`config.mk`:
```
export PLATFORM = asap7
export DESIGN_NAME = rtc_disp_scan_flat
export DESIGN_NICKNAME = d
export VERILOG_FILES = /design/src/rtl/rtc_disp_scan_if.sv /design/src/rtl/rtc_disp_scan.sv /design/src/flat_wrapper.sv
export SDC_FILE = /design/constraint.sdc
export NUM_CORES = 1
export LEC_CHECK = 0
export ABC_AREA = 1
export BUFFER_PORTS_ARGS = -buffer_cell BUFx2_ASAP7_75t_R
export CORE_MARGIN = 0.75
export CORE_UTILIZATION = 58
export CORNER = BC
export DETAILED_ROUTE_END_ITERATION = 8
export PLACE_DENSITY = 0.82
export SLEW_MARGIN = 20
export SYNTH_ARGS = -nofsm -noshare
export SYNTH_HDL_FRONTEND = slang
export SYNTH_SLANG_ARGS = --single-unit
```
`constraint.sdc`:
```
# times in ps, capacitances in fF
create_clock -name i_clk -period 270 [get_ports i_clk]
set_input_delay 54 -clock i_clk [delete_from_list [all_inputs] [get_ports i_clk]]
set_output_delay 54 -clock i_clk [all_outputs]
set_load 2 [all_outputs]
```
`src/rtl/rtc_disp_scan_if.sv`:
```
// ---------------------------------------------------------------------------
// rtc_disp_scan_if
// Bundle of the signals exchanged between the clock core / board side and the
// multiplexed 7-segment display driver.
//
// Signals
//   en      scan enable (core -> driver)
//   tick    one-cycle pulse per second, toggles the colon (core -> driver)
//   s_l .. h_m  six 7-bit active-high segment codes (core -> driver)
//   seg     shared segment bus (driver -> pins)
//   dp      colon / decimal-point segment (driver -> pins)
//   an      active-low one-hot digit enables (driver -> pins)
//   frame   one-cycle pulse at the start of each scan (driver -> core)
//
// Modports
//   master  the side that supplies codes and observes the pins
//   slave   the display driver itself
// ---------------------------------------------------------------------------
interface rtc_disp_scan_if;
   logic       en;
   logic       tick;
   logic [6:0] s_l;
   logic [6:0] s_m;
   logic [6:0] m_l;
   logic [6:0] m_m;
   logic [6:0] h_l;
   logic [6:0] h_m;
   logic [6:0] seg;
   logic       dp;
   logic [5:0] an;
   logic       frame;

   modport master (
      output en, tick, s_l, s_m, m_l, m_m, h_l, h_m,
      input  seg, dp, an, frame
   );

   modport slave (
      input  en, tick, s_l, s_m, m_l, m_m, h_l, h_m,
      output seg, dp, an, frame
   );
endinterface

```
`src/rtl/rtc_disp_scan.sv`:
```
// ---------------------------------------------------------------------------
// rtc_disp_scan
// Time-multiplexed driver for six 7-segment digits of the real-time clock.
// Each digit gets a slot of DIV cycles; the first BLANK cycles of every slot
// are blanked to avoid ghosting. All six codes are captured together at the
// start of a scan so one frame always shows a single consistent time.
//
// Parameters
//   DIV          clock cycles per digit slot (2 .. 2^20)
//   BLANK        blank cycles at the start of each slot (1 .. DIV-1)
//   SEG_ACT_LOW  invert seg and dp at the output register when 1
//
// Ports
//   i_clk   system clock, rising edge
//   i_rst   synchronous active-high reset
//   bus     rtc_disp_scan_if.slave: en, tick, six codes in; seg, dp, an,
//           frame out (all outputs registered, one cycle after the state)
// ---------------------------------------------------------------------------
module rtc_disp_scan #(
   parameter int DIV         = 50000,
   parameter int BLANK       = 500,
   parameter bit SEG_ACT_LOW = 1'b0
) (
   input  logic          i_clk,
   input  logic          i_rst,
   rtc_disp_scan_if.slave bus
);

   localparam int             CW        = $clog2(DIV);
   localparam logic [CW-1:0]  CNT_LAST  = CW'(DIV - 1);
   localparam logic [CW-1:0]  BLANK_END = CW'(BLANK);
   localparam logic [6:0]     SEG_POL   = {7{SEG_ACT_LOW}};

   logic [CW-1:0] r_cnt;
   logic [2:0]    r_slot;
   logic [6:0]    r_shadow [6];
   logic          r_colon;

   logic [6:0]    r_seg;
   logic          r_dp;
   logic [5:0]    r_an;
   logic          r_frame;

   logic          w_capture;
   logic          w_blank;
   logic          w_colonSlot;
   logic [6:0]    w_curCode;
   logic [5:0]    w_anSel;

   // A capture happens only at the very first cycle of a scan, so codes
   // never change part way through a frame.
   assign w_capture   = bus.en && (r_cnt == '0) && (r_slot == 3'd0);
   assign w_blank     = !bus.en || (r_cnt < BLANK_END);
   assign w_colonSlot = (r_slot == 3'd2) || (r_slot == 3'd4);
   assign w_anSel     = ~(6'b000001 << r_slot);

   // Select the held code for the slot currently being scanned; slot values
   // 6 and 7 never occur, the default only keeps the mux fully specified.
   always_comb begin
      w_curCode = 7'h00;
      case (r_slot)
         3'd0:    w_curCode = r_shadow[0];
         3'd1:    w_curCode = r_shadow[1];
         3'd2:    w_curCode = r_shadow[2];
         3'd3:    w_curCode = r_shadow[3];
         3'd4:    w_curCode = r_shadow[4];
         3'd5:    w_curCode = r_shadow[5];
         default: w_curCode = 7'h00;
      endcase
   end

   // Scan position, shadow capture, colon flag and the registered pin
   // outputs. The outputs are decoded from the state as it stands before
   // this edge, giving a uniform one-cycle latency for an/seg/dp/frame.
   // The colon toggles on tick regardless of en; reset overrides all.
   always_ff @(posedge i_clk) begin
      if (i_rst) begin
         r_cnt   <= '0;
         r_slot  <= 3'd0;
         r_colon <= 1'b1;
         for (int k = 0; k < 6; k++) begin
            r_shadow[k] <= 7'h00;
         end
         r_an    <= 6'b111111;
         r_seg   <= SEG_POL;
         r_dp    <= SEG_ACT_LOW;
         r_frame <= 1'b0;
      end else begin
         if (bus.tick) begin
            r_colon <= ~r_colon;
         end

         if (bus.en) begin
            if (r_cnt == CNT_LAST) begin
               r_cnt  <= '0;
               r_slot <= (r_slot == 3'd5) ? 3'd0 : r_slot + 3'd1;
            end else begin
               r_cnt  <= r_cnt + 1'b1;
            end
         end

         if (w_capture) begin
            r_shadow[0] <= bus.s_l;
            r_shadow[1] <= bus.s_m;
            r_shadow[2] <= bus.m_l;
            r_shadow[3] <= bus.m_m;
            r_shadow[4] <= bus.h_l;
            r_shadow[5] <= bus.h_m;
         end

         r_frame <= w_capture;

         if (w_blank) begin
            r_an  <= 6'b111111;
            r_seg <= SEG_POL;
            r_dp  <= SEG_ACT_LOW;
         end else begin
            r_an  <= w_anSel;
            r_seg <= w_curCode ^ SEG_POL;
            r_dp  <= (r_colon && w_colonSlot) ^ SEG_ACT_LOW;
         end
      end
   end

   assign bus.an    = r_an;
   assign bus.seg   = r_seg;
   assign bus.dp    = r_dp;
   assign bus.frame = r_frame;

endmodule

```
`src/flat_wrapper.sv`:
```
// flat-port wrapper written by rule: the top's interface ports become plain ports
module rtc_disp_scan_flat 
#(
   parameter int DIV         = 50000,
   parameter int BLANK       = 500,
   parameter bit SEG_ACT_LOW = 1'b0
)
  (i_clk, i_rst, bus_en, bus_tick, bus_s_l, bus_s_m, bus_m_l, bus_m_m, bus_h_l, bus_h_m, bus_seg, bus_dp, bus_an, bus_frame);
  rtc_disp_scan_if bus_i ();
  input  logic i_clk;
  input  logic i_rst;
  input wire logic [$bits(bus_i.en)-1:0] bus_en;
  input wire logic [$bits(bus_i.tick)-1:0] bus_tick;
  input wire logic [$bits(bus_i.s_l)-1:0] bus_s_l;
  input wire logic [$bits(bus_i.s_m)-1:0] bus_s_m;
  input wire logic [$bits(bus_i.m_l)-1:0] bus_m_l;
  input wire logic [$bits(bus_i.m_m)-1:0] bus_m_m;
  input wire logic [$bits(bus_i.h_l)-1:0] bus_h_l;
  input wire logic [$bits(bus_i.h_m)-1:0] bus_h_m;
  output wire logic [$bits(bus_i.seg)-1:0] bus_seg;
  output wire logic [$bits(bus_i.dp)-1:0] bus_dp;
  output wire logic [$bits(bus_i.an)-1:0] bus_an;
  output wire logic [$bits(bus_i.frame)-1:0] bus_frame;
  assign bus_i.en = bus_en;
  assign bus_i.tick = bus_tick;
  assign bus_i.s_l = bus_s_l;
  assign bus_i.s_m = bus_s_m;
  assign bus_i.m_l = bus_m_l;
  assign bus_i.m_m = bus_m_m;
  assign bus_i.h_l = bus_h_l;
  assign bus_i.h_m = bus_h_m;
  assign bus_seg = bus_i.seg;
  assign bus_dp = bus_i.dp;
  assign bus_an = bus_i.an;
  assign bus_frame = bus_i.frame;
  rtc_disp_scan #(.DIV(DIV), .BLANK(BLANK), .SEG_ACT_LOW(SEG_ACT_LOW)) u_core (.i_clk(i_clk), .i_rst(i_rst), .bus(bus_i));
endmodule
```
==> results of run 1 <==
state kept, by name (all words and copies together), names as in the netlist:
signal	count
u_core.bus.an	6
u_core.r_cnt	16
u_core.bus.seg	7
u_core.bus.frame	1
u_core.r_slot	3
u_core.r_colon	1
u_core.r_shadow	42
u_core.bus.dp	1
worst max-delay path by stage:
stage | to | cells after the start
after floorplan | u_core.bus.seg[0] | 6
after global placement | u_core.r_shadow[0][26] | 8
after detailed placement | u_core.r_shadow[0][12] | 8
after CTS | u_core.bus.seg[0] | 7
after global routing | u_core.bus.seg[5] | 7
final | u_core.bus.seg[0] | 7
layout make-up:
cell class                 count  area (sq um)
fill                         499          32.3
multi-input combinational    248          29.7
sequential                    77          22.5
timing repair buffer          64          5.13
inverter                      62          2.76
tap                           72          2.10
clock buffer                  14          1.95
clock inverter                 2         0.190
layout by cell type (no fill, tap or decap), types with 9 or more instances in the layout:
master                 n
AOI21x1_ASAP7_75t_R   14
NOR2x1_ASAP7_75t_R    32
AND3x1_ASAP7_75t_R    16
BUFx2_ASAP7_75t_R     70
DFFHQNx1_ASAP7_75t_R  77
OAI21x1_ASAP7_75t_R   51
NAND3x1_ASAP7_75t_R   47
AOI22x1_ASAP7_75t_R    9
OAI22x1_ASAP7_75t_R   12
INVx1_ASAP7_75t_R     59
NAND2x1_ASAP7_75t_R   27
metrics by stage:
step | utilization | setup slack [ps] | cells | cell area (sq um)
final | 0.666 | 52.7 | 539 | 64.3
after global placement | 0.644 | 54.6 | 523 | 62.2
after detailed placement | 0.644 | 52.6 | 523 | 62.2
after floorplan | - | 73.8 | 407 | 57.5
after CTS | 0.666 | 52.1 | 539 | 64.3
after global routing | 0.666 | 42.0 | 539 | 64.3
metal layers:
metal  global-route usage  wire length, um  share of wire
M7                      0                0              0
M6                      0                0              0
M5                 0.0262               26          0.028
M4                 0.0232               62          0.066
M3                  0.174              468           0.50
M2                  0.209              384           0.41
worst max-delay path: cells and delay by family, from the launching register on:
family          cells  cell delay (ps)
flops               1               55
buf+inv             1               22
simple gates        3               38
compound gates      3               85
power groups by stage:
| stage | clock, mW | combinational (mW) | sequential (mW) |
|---|---|---|---|
| after floorplan | 0 | 0.0888 | 0.488 |
| after detailed placement | 0 | 0.101 | 0.490 |
| after global routing | 0.359 | 0.106 | 0.474 |
| final | 0.346 | 0.102 | 0.473 |
| after global placement | 0 | 0.100 | 0.490 |
| after CTS | 0.349 | 0.102 | 0.473 |
cell families (layout without fill, tap and decap cells):
group / count (synthesis) / in the layout / synth area share
AO/OA/AOI/OAI: 94 / 94 / 0.200
AND/OR/NAND/NOR: 150 / 150 / 0.305
buffers and inverters: 82 / 142 / 0.0935
XOR/XNOR: 4 / 4 / 0.0111
flip-flops: 77 / 77 / 0.390
==> summary.md, run 1 <==
| Metric | Value |
|---|---|
| Count of final hold-check violations | 0 |
| Max-slew violation total from the final report | 0 |
| Post-Syn Nets | 453 |
| Post-CTS Resized | 0 |
| Num CTS Buffers | 9 |
| Leading post-synthesis cells by instance count | 77 x DFFHQNx1_ASAP7_75t_R, 60 x INVx1_ASAP7_75t_R, 51 x OAI21x1_ASAP7_75t_R |
| TritonCTS Sinks | 77 |
| Synth Register Bits | 77 |
| HP Start | bus_tick |
| Switching power total | 0.241 mW |
| Die area | 131 sq um |
| Least-Margin Pin Slew | 133 ps |
| Gp weighted congestion | 0.585 |
| Sum of internal, switching and leakage power | 0.921 mW |
| Destination of the worst hold path | u_core.r_colon |
| Core outline area | 96.6 sq um |
| Share of total power in sequential cells | 0.514 |
| Crit path launch type | flop |
| Slowest Stage Delay on Critical Path | 55 ps |
| Vertical extent of the die | 11.5 um |
| Cells after synthesis | 407 |
| Post-route minimum period | 217 ps |
| Nature of the critical path endpoint | flop |
| Worst path cell trace | INVx1 -> NAND2x1 -> NOR2x1 -> NAND2x1 -> AOI21x1 -> OAI21x1 -> AOI21x1 |
| Antenna Cells | 0 |
| Maximum clock path buffer count | 2 |
| Top-area cell type share of the netlist area | 0.390 |
| Count of buffers inserted at the top-level ports | 60 |
| CP max-delay cell | DFFHQNx1_ASAP7_75t_R |
| Worst voltage drop across the vdd grid | 0.00728 V |
| Normalized max-slew margin | 0.583 |
| Setup-failing EPs final | 0 |
| Clock tree from TritonCTS | built |
| Worst hold stages | 2 |
| Buffer type at the clock tree root | BUFx2_ASAP7_75t_R |
| Net count, final | 508 |
| Proportion of total power due to net switching | 0.262 |
| Max-capacitance violation count | 0 |
| Number of violations reported at the end of detailed-routing iteration 0 | 85 |
| Clock Power Share | 0.376 |
| Synth Cell Area | 57.5 sq um |
| Arrival time worst endpoint | 251 ps |
| Area added between synthesis and finish | 11.7% |
| Post-CTS clock slew at the launch and capture registers of the worst setup and hold paths | 30 ps |
| Wire length of the first global-routing pass | 1540 um |
| Portion of the post-synthesis area used by sequential elements | 0.390 |
| IO Count | 61 |
| Data required time of the worst path | 304 ps |
| Synth warn | 2 |
| Count of H-tree levels built during CTS | 3 |
| Leading post-synthesis cells by cell area | DFFHQNx1_ASAP7_75t_R 39%, NAND3x1_ASAP7_75t_R 13%, OAI21x1_ASAP7_75t_R 10% |
| Worst min-delay path class | in2reg |
| Setup Buffers After CTS | 0 |
| Upper clock frequency limit | 4600 MHz |
| Sum of overflow across all layers after global routing | 0 |
| Part of the power in combinational logic | 0.110 |
| R2R Path End | u_core.bus.seg[0] |
| Horizontal extent of the die | 11.5 um |
| Worst hold margin | 12.1 ps |
| Worst setup skew after layout | 4.63 ps |
| Effective utilization at floorplan | 0.596 |
| Drt first pass iters | 6 |
| Beginning of the worst register-to-register path | u_core.r_cnt[7] |
| Worst reg2reg setup slack | 53 ps |
| Ratio of routed vias to standard cells | 6.50 |
| Total of hold buffers inserted after clock tree synthesis | 0 |
| Worst-path maximum fanout | 7 |
| Largest net degree at the start of global routing | 53 |
| Vias | 3506 |
| Depth of the worst register-to-register path | 7 |
| Leakage power summed over all cells | 38.2 nW |
| Power per standard cell area | 14300 nW/um^2 |
| Launch point of the critical path | u_core.r_cnt[7] |
| Share of post-route cells with drive strength above 1 | 0.231 |
| Overall routed net length | 941 um |
| Remaining design rule violation count | 0 |
| Count of distinct cell types in the synthesized netlist | 30 |
| All-Layer GR Usage | 0.0886 |
| Clock latency reported for the late side of the worst-skew pair | 47 ps |
| Area leader, netlist | DFFHQNx1_ASAP7_75t_R |
| Synthesized area per cell | 0.141 sq um |
| Critical path start-end classification | reg2reg |
| Residual antenna-violating net count after detailed routing | 0 |
| Routed length per instance | 1.75 um |
| Most used standard cell by instance count after synthesis | DFFHQNx1_ASAP7_75t_R |
| Total Neg Setup Slack | 0 ps |
| Final cycle utilization of the critical path | 0.805 |
| Internal power contribution | 0.680 mW |
| Vias in the first global route | 3379 |
| Synth Flop Type | DFFHQNx1_ASAP7_75t_R |
| Setup repair after global routing missed its margin | false |
| Ys async rst share | 0 |
| Placement row count | 36 |
| Outcome | completed |
| Detailed-placement wirelength estimate | 708 um |
(Power assumes the default switching activity.)
==> inputs of run 2 (changes only) <==
Clock period 270 ps to 200 ps, I/O delays scaled along.
==> summary.md, run 2 (synthesized netlist as in run 1, its figures left out) <==
| Metric | Value |
|---|---|
| Nature of the critical path endpoint | flop (unchanged) |
| M4 WL | 65 um (was 62 um) |
| Clock latency reported for the late side of the worst-skew pair | 48 ps (was 47 ps) |
| IO Count | 61 (unchanged) |
| Vias in the first global route | 3559 (was 3379) |
| Sum of overflow across all layers after global routing | 0 (unchanged) |
| Post-CTS Resized | 0 (unchanged) |
| Number of violations reported at the end of detailed-routing iteration 0 | 77 (was 85) |
| Internal power contribution | 0.961 mW (was 0.680 mW) |
| Count of final hold-check violations | 0 (unchanged) |
| Leakage power summed over all cells | 41.2 nW (was 38.2 nW) |
| Crit path launch type | flop (unchanged) |
| Wire length of the first global-routing pass | 1590 um (was 1540 um) |
| Worst min-delay path class | in2reg (unchanged) |
| HP Start | bus_m_l[2] (was bus_tick) |
| Proportion of total power due to net switching | 0.253 (was 0.262) |
| Least-Margin Pin Slew | 69.3 ps (was 133 ps) |
| Max-slew violation total from the final report | 0 (unchanged) |
| Part of the power in combinational logic | 0.108 (was 0.110) |
| Net count, final | 533 (was 508) |
| Antenna Cells | 0 (unchanged) |
| Most used cells in the layout excluding fill and tap cells | 77 x DFFHQNx1_ASAP7_75t_R, 71 x BUFx2_ASAP7_75t_R, 59 x INVx1_ASAP7_75t_R (was 77 x DFFHQNx1_ASAP7_75t_R, 70 x BUFx2_ASAP7_75t_R, 59 x INVx1_ASAP7_75t_R) |
| Arrival time worst endpoint | 227 ps (was 251 ps) |
| Depth of the worst register-to-register path | 6 (was 7) |
| Ratio of routed vias to standard cells | 6.42 (was 6.50) |
| Vias | 3623 (was 3506) |
| Area added between synthesis and finish | 15.6% (was 11.7%) |
| Residual antenna-violating net count after detailed routing | 0 (unchanged) |
| Clock Power Share | 0.396 (was 0.376) |
| Worst hold stages | 3 (was 2) |
| Power per standard cell area | 19300 nW/um^2 (was 14300 nW/um^2) |
| Largest net degree at the start of global routing | 43 (was 53) |
| Post-route minimum period | 193 ps (was 217 ps) |
| Count of buffers inserted at the top-level ports | 60 (unchanged) |
| Worst setup skew after layout | 4.88 ps (was 4.63 ps) |
| TritonCTS Sinks | 77 (unchanged) |
| Horizontal extent of the die | 11.5 um (unchanged) |
| Num CTS Buffers | 9 (unchanged) |
| Final cycle utilization of the critical path | 0.966 (was 0.805) |
| Overall routed net length | 952 um (was 941 um) |
| R2R Path End | u_core.r_shadow[0][39] (was u_core.bus.seg[0]) |
| Share of post-route cells with drive strength above 1 | 0.270 (was 0.231) |
| Maximum clock path buffer count | 2 (unchanged) |
| Drt first pass iters | 3 (was 6) |
| Max-capacitance violation count | 0 (unchanged) |
| Normalized max-slew margin | 0.783 (was 0.583) |
| Count of H-tree levels built during CTS | 3 (unchanged) |
| Outcome | completed (unchanged) |
| Flip-flop count of the largest register after layout | 42 (unchanged) |
| Setup-failing EPs final | 0 (unchanged) |
| M3 WL post-DR | 468 um (unchanged) |
| Upper clock frequency limit | 5180 MHz (was 4600 MHz) |
| Switching power total | 0.326 mW (was 0.241 mW) |
| Gp weighted congestion | 0.553 (was 0.585) |
| Core outline area | 96.6 sq um (unchanged) |
| Largest Register | u_core.r_shadow (unchanged) |
| Worst path cell trace | NAND2x2 -> NOR2x2 -> NAND2x2 -> NOR3x2 -> OR2x6 -> OAI21x1 (was INVx1 -> NAND2x1 -> NOR2x1 -> NAND2x1 -> AOI21x1 -> OAI21x1 -> AOI21x1) |
| Final core area utilization | 0.689 (was 0.666) |
| Post-CTS clock slew at the launch and capture registers of the worst setup and hold paths | 31 ps (was 30 ps) |
| Slowest Stage Delay on Critical Path | 47 ps (was 55 ps) |
| Routed length per instance | 1.69 um (was 1.75 um) |
| Vertical extent of the die | 11.5 um (unchanged) |
| All-Layer GR Usage | 0.0920 (was 0.0886) |
| Critical path start-end classification | reg2reg (unchanged) |
| Setup Buffers After CTS | 0 (unchanged) |
| Cell area after layout | 66.5 sq um (was 64.3 sq um) |
| Destination of the worst hold path | u_core.r_shadow[0][16] (was u_core.r_colon) |
| Wire length on M2 | 381 um (was 384 um) |
| Buffer type at the clock tree root | BUFx2_ASAP7_75t_R (unchanged) |
| Beginning of the worst register-to-register path | u_core.r_cnt[10] (was u_core.r_cnt[7]) |
| Clock tree from TritonCTS | built (unchanged) |
| Placement row count | 36 (unchanged) |
| Detailed-placement wirelength estimate | 751 um (was 708 um) |
| Setup repair after global routing missed its margin | false (unchanged) |
| Data required time of the worst path | 234 ps (was 304 ps) |
| Remaining design rule violation count | 0 (unchanged) |
| Worst-path maximum fanout | 42 (was 7) |
| Most common cell after layout, fill and taps aside | DFFHQNx1_ASAP7_75t_R (unchanged) |
| Filler Cell Count | 502 (was 499) |
| Share of total power in sequential cells | 0.496 (was 0.514) |
| CP max-delay cell | DFFHQNx1_ASAP7_75t_R (unchanged) |
| Cell area after placement | 64.1 sq um (was 62.2 sq um) |
| Effective utilization at floorplan | 0.596 (unchanged) |
| Cell with the most instances on the worst path | NAND2x2_ASAP7_75t_R |
| Total Neg Setup Slack | 0 ps (unchanged) |
| Die area | 131 sq um (unchanged) |
| Worst voltage drop across the vdd grid | 0.00906 V (was 0.00728 V) |
| Worst reg2reg setup slack | 7 ps (was 53 ps) |
[run 2: changes by cell type in the layout (fill, tap and decap cells not counted)]
cell,delta
BUFx6f_ASAP7_75t_R,+3
BUFx3_ASAP7_75t_R,+22
BUFx4f_ASAP7_75t_R,+1
BUFx12_ASAP7_75t_R,-1
BUFx2_ASAP7_75t_R,+1
INVx3_ASAP7_75t_R,-1
[run 2: layout make-up]
class                           instances  area (sq um)  share of cell area
Clock buffer                           15          2.27              0.0342
Clock inverter                          1         0.117             0.00175
Tap cell                               72          2.10              0.0316
Inverter                               62          2.76              0.0414
Timing Repair Buffer                   89          7.13               0.107
Multi-Input combinational cell        248          29.7               0.447
Sequential cell                        77          22.5               0.337
[run 2: how the worst max path moves through the flow]
stage	cells after the start	slack, ps	from	end
after CTS	8	9	u_core.r_cnt[4]	u_core.bus.seg[1]
after global placement	6	9	bus_en	u_core.r_cnt[14]
after floorplan	7	9	u_core.r_cnt[12]	u_core.bus.seg[0]
after global routing	6	0.1	u_core.r_cnt[12]	u_core.r_shadow[0][35]
after detailed placement	6	9	bus_en	u_core.r_cnt[14]
final	6	7	u_core.r_cnt[10]	u_core.r_shadow[0][39]
[run 2: power by group through the flow]
stage	clock, mW	sequential (mW)	combinational, mW
after global placement	0	0.661	0.138
after CTS	0.513	0.638	0.140
after global routing	0.527	0.640	0.146
after detailed placement	0	0.662	0.139
after floorplan	0	0.659	0.120
final	0.509	0.638	0.139
[run 2: stage by stage]
step | hold WS, ps | setup slack (ps) | std cells | power [mW]
final | 5.51 | 6.77 | 564 | 1.29
after global routing | 3.39 | 0.130 | 564 | 1.31
after CTS | 5.11 | 9.35 | 564 | 1.29
after detailed placement | 35.0 | 9.29 | 547 | 0.801
after global placement | 34.8 | 9.03 | 547 | 0.799
after floorplan | 34.1 | 8.86 | 407 | 0.779
[run 2: critical path: cells and delay by family (launching register included)]
family / cells / cell delay [ps]
flops: 1 / 47
compound gates: 1 / 16
simple gates: 5 / 106
[run 2: metal layers]
metal / share of wire / GRT usage / vias up
M1: - / - / 1498
M2: 0.40 / 0.209 / 1931
M3: 0.49 / 0.183 / 151
M4: 0.068 / 0.0223 / 43
M5: 0.038 / 0.0340 / 0
M6: 0 / 0 / 0
M7: 0 / 0 / -
[run 2: what timing repair did]
action / CTS / global route
setup endpoints to repair: 0 / 0
hold buffers: 1 / 0
endpoints found under the hold margin: 1 / 0
==> inputs of run 3 (changes only) <==
Settings changed: CTS_CLUSTER_DIAMETER set to 20, REMOVE_ABC_BUFFERS set to 1.
==> summary.md, run 3 (synthesized netlist as in run 1, its figures left out) <==
| Metric | Value |
|---|---|
| Depth of the worst register-to-register path | 7 (was 6) |
| Drt first pass iters | 4 (was 3) |
| Max-capacitance violation count | 0 (unchanged) |
| Worst reg2reg setup slack | 8 ps (was 7 ps) |
| Vias in the first global route | 3514 (was 3559) |
| Final cycle utilization of the critical path | 0.958 (was 0.966) |
| Setup repair after global routing missed its margin | false (unchanged) |
| Max-slew violation total from the final report | 0 (unchanged) |
| CP max-delay cell | DFFHQNx2_ASAP7_75t_R (was DFFHQNx1_ASAP7_75t_R) |
| Cell with the most instances on the worst path | NAND2x2_ASAP7_75t_R (unchanged) |
| Critical path start-end classification | reg2reg (unchanged) |
| Clock latency reported for the late side of the worst-skew pair | 49 ps (was 48 ps) |
| Cell Count Post-Placement | 535 (was 547) |
| Worst path cell trace | NAND2x2 -> NOR2x2 -> NAND2x2 -> NOR3x2 -> BUFx6f -> NAND3x1 -> OAI21x1 (was NAND2x2 -> NOR2x2 -> NAND2x2 -> NOR3x2 -> OR2x6 -> OAI21x1) |
| Overall routed net length | 965 um (was 952 um) |
| Flip-flop count of the largest register after layout | 42 (unchanged) |
| Nature of the critical path endpoint | flop (unchanged) |
| Destination of the worst hold path | u_core.r_shadow[0][31] (was u_core.r_shadow[0][16]) |
| Cell area after layout | 65.2 sq um (was 66.5 sq um) |
| Leakage power summed over all cells | 39.8 nW (was 41.2 nW) |
| Clock tree from TritonCTS | built (unchanged) |
| Worst setup slack before clock tree synthesis | 9.14 ps (was 9.29 ps) |
| Outcome | completed (unchanged) |
| Effective utilization at floorplan | 0.596 (unchanged) |
| Most common cell after layout, fill and taps aside | DFFHQNx1_ASAP7_75t_R (unchanged) |
| Least-Margin Pin Slew | 77.4 ps (was 69.3 ps) |
| TritonCTS Sinks | 77 (unchanged) |
| Residual antenna-violating net count after detailed routing | 0 (unchanged) |
| Buffer type at the clock tree root | BUFx2_ASAP7_75t_R (unchanged) |
| Vias | 3559 (was 3623) |
| Layout Cells excl Fill | 556 (was 564) |
| Horizontal extent of the die | 11.5 um (unchanged) |
| Power per standard cell area | 17700 nW/um^2 (was 19300 nW/um^2) |
| Worst hold stages | 3 (unchanged) |
| Area added between synthesis and finish | 13.3% (was 15.6%) |
| HP Start | bus_h_l[3] (was bus_m_l[2]) |
| Number of violations reported at the end of detailed-routing iteration 0 | 109 (was 77) |
| Slowest Stage Delay on Critical Path | 55 ps (was 47 ps) |
| Antenna Cells | 0 (unchanged) |
| Worst voltage drop across the vdd grid | 0.00633 V (was 0.00906 V) |
| Worst-path maximum fanout | 22 (was 42) |
| Die area | 131 sq um (unchanged) |
| Final core area utilization | 0.675 (was 0.689) |
| Worst hold margin | 5.17 ps (was 5.51 ps) |
| Post-route minimum period | 192 ps (was 193 ps) |
| Post-CTS clock slew at the launch and capture registers of the worst setup and hold paths | 33 ps (was 31 ps) |
| Sum of overflow across all layers after global routing | 0 (unchanged) |
| Count of final hold-check violations | 0 (unchanged) |
| Count of buffers inserted at the top-level ports | 60 (unchanged) |
| Core outline area | 96.6 sq um (unchanged) |
| Wire length of the first global-routing pass | 1630 um (was 1590 um) |
| Num CTS Buffers | 9 (unchanged) |
| R2R Path End | u_core.r_shadow[0][22] (was u_core.r_shadow[0][39]) |
| Cell area after placement | 63.0 sq um (was 64.1 sq um) |
| Count of H-tree levels built during CTS | 3 (unchanged) |
| Ratio of routed vias to standard cells | 6.40 (was 6.42) |
| Detailed-placement wirelength estimate | 745 um (was 751 um) |
| Setup-failing EPs final | 0 (unchanged) |
| Remaining design rule violation count | 0 (unchanged) |
| All-Layer GR Usage | 0.0948 (was 0.0920) |
| Net count, final | 525 (was 533) |
| Final Worst Setup Slack | 8.45 ps (was 6.77 ps) |
| Share of post-route cells with drive strength above 1 | 0.267 (was 0.270) |
| Maximum clock path buffer count | 2 (unchanged) |
| Upper clock frequency limit | 5220 MHz (was 5180 MHz) |
| IO Count | 61 (unchanged) |
| Gp weighted congestion | 0.545 (was 0.553) |
| Beginning of the worst register-to-register path | u_core.r_cnt[10] (unchanged) |
| Placement row count | 36 (unchanged) |
| Largest net degree at the start of global routing | 43 (unchanged) |
| Crit path launch type | flop (unchanged) |
| Largest Register | u_core.r_shadow (unchanged) |
| Worst min-delay path class | in2reg (unchanged) |
| Vertical extent of the die | 11.5 um (unchanged) |
| Routed length per instance | 1.74 um (was 1.69 um) |
| Most used cells in the layout excluding fill and tap cells | 73 x DFFHQNx1_ASAP7_75t_R, 70 x BUFx2_ASAP7_75t_R, 59 x INVx1_ASAP7_75t_R (was 77 x DFFHQNx1_ASAP7_75t_R, 71 x BUFx2_ASAP7_75t_R, 59 x INVx1_ASAP7_75t_R) |
| Data required time of the worst path | 246 ps (was 234 ps) |
| Worst setup skew after layout | 5.41 ps (was 4.88 ps) |
| Arrival time worst endpoint | 237 ps (was 227 ps) |
| Normalized max-slew margin | 0.758 (was 0.783) |
## run 3: cell types whose count changed in the layout (fill, tap and decap cells not counted), sizes merged
cell / previous run / this run
BUF: 104 / 91
INV: 63 / 67
OR2: 3 / 4
## run 3: layout make-up
class | count | area (sq um)
clock buffers | 11 | 1.12
clock inverters | 5 | 0.496
fillers | 493 | 31.4
inverters | 62 | 2.76
multi-input cells | 249 | 29.9
flip-flops and latches | 77 | 22.5
well taps | 72 | 2.10
repair buffers | 80 | 6.34
## run 3: power by group
group | leakage [nW] | internal, mW | switching (mW)
Clock | 1.24 | 0.150 | 0.229
Combinational | 26.0 | 0.0527 | 0.0872
Sequential | 12.5 | 0.614 | 0.0243
## run 3: how the worst max path moves through the flow
| stage | from | end | slack, ps | depth (start not counted) |
|---|---|---|---|---|
| 2_1_floorplan | i_rst | u_core.bus.seg[0] | -137 | 5 |
| 3_3_place_gp | u_core.r_cnt[4] | u_core.bus.dp | 12 | 8 |
| 3_5_place_dp | u_core.r_cnt[12] | u_core.r_shadow[0][3] | 9 | 6 |
| 4_1_cts | u_core.r_cnt[12] | u_core.r_shadow[0][3] | 3 | 6 |
| 5_1_grt | u_core.r_cnt[10] | u_core.r_shadow[0][9] | 0.3 | 7 |
| 6_report | u_core.r_cnt[10] | u_core.r_shadow[0][22] | 8 | 7 |
## run 3: repair_timing
item,in CTS,in global routing
setup endpoints to repair,0,48
hold endpoints to repair,1,0
hold buffers,1,0
gates resized for setup,0,6
setup buffers,0,3
## run 3: worst max-delay path: cells and delay by family (launching register included)
family | cells | cell delay [ps]
compound gates | 1 | 11
buf+inv | 1 | 27
simple gates | 5 | 85
flops | 1 | 55
## run 3: stage by stage
step                      total power, mW  setup TNS, ps
final                                1.16              0
after detailed placement            0.799              0
after global placement              0.797              0
after global routing                 1.18              0
after CTS                            1.16              0
after floorplan                     0.759          -7211
## run 3: per-layer routing
metal  track usage  wire (um)  share of wire  vias up
M1               -          -              -     1483
M6               0          0              0        0
M4          0.0265         71          0.074       45
M2           0.207        364           0.38     1874
M7               0          0              0        -
M3           0.199        499           0.52      157
M5          0.0278         29          0.030        0
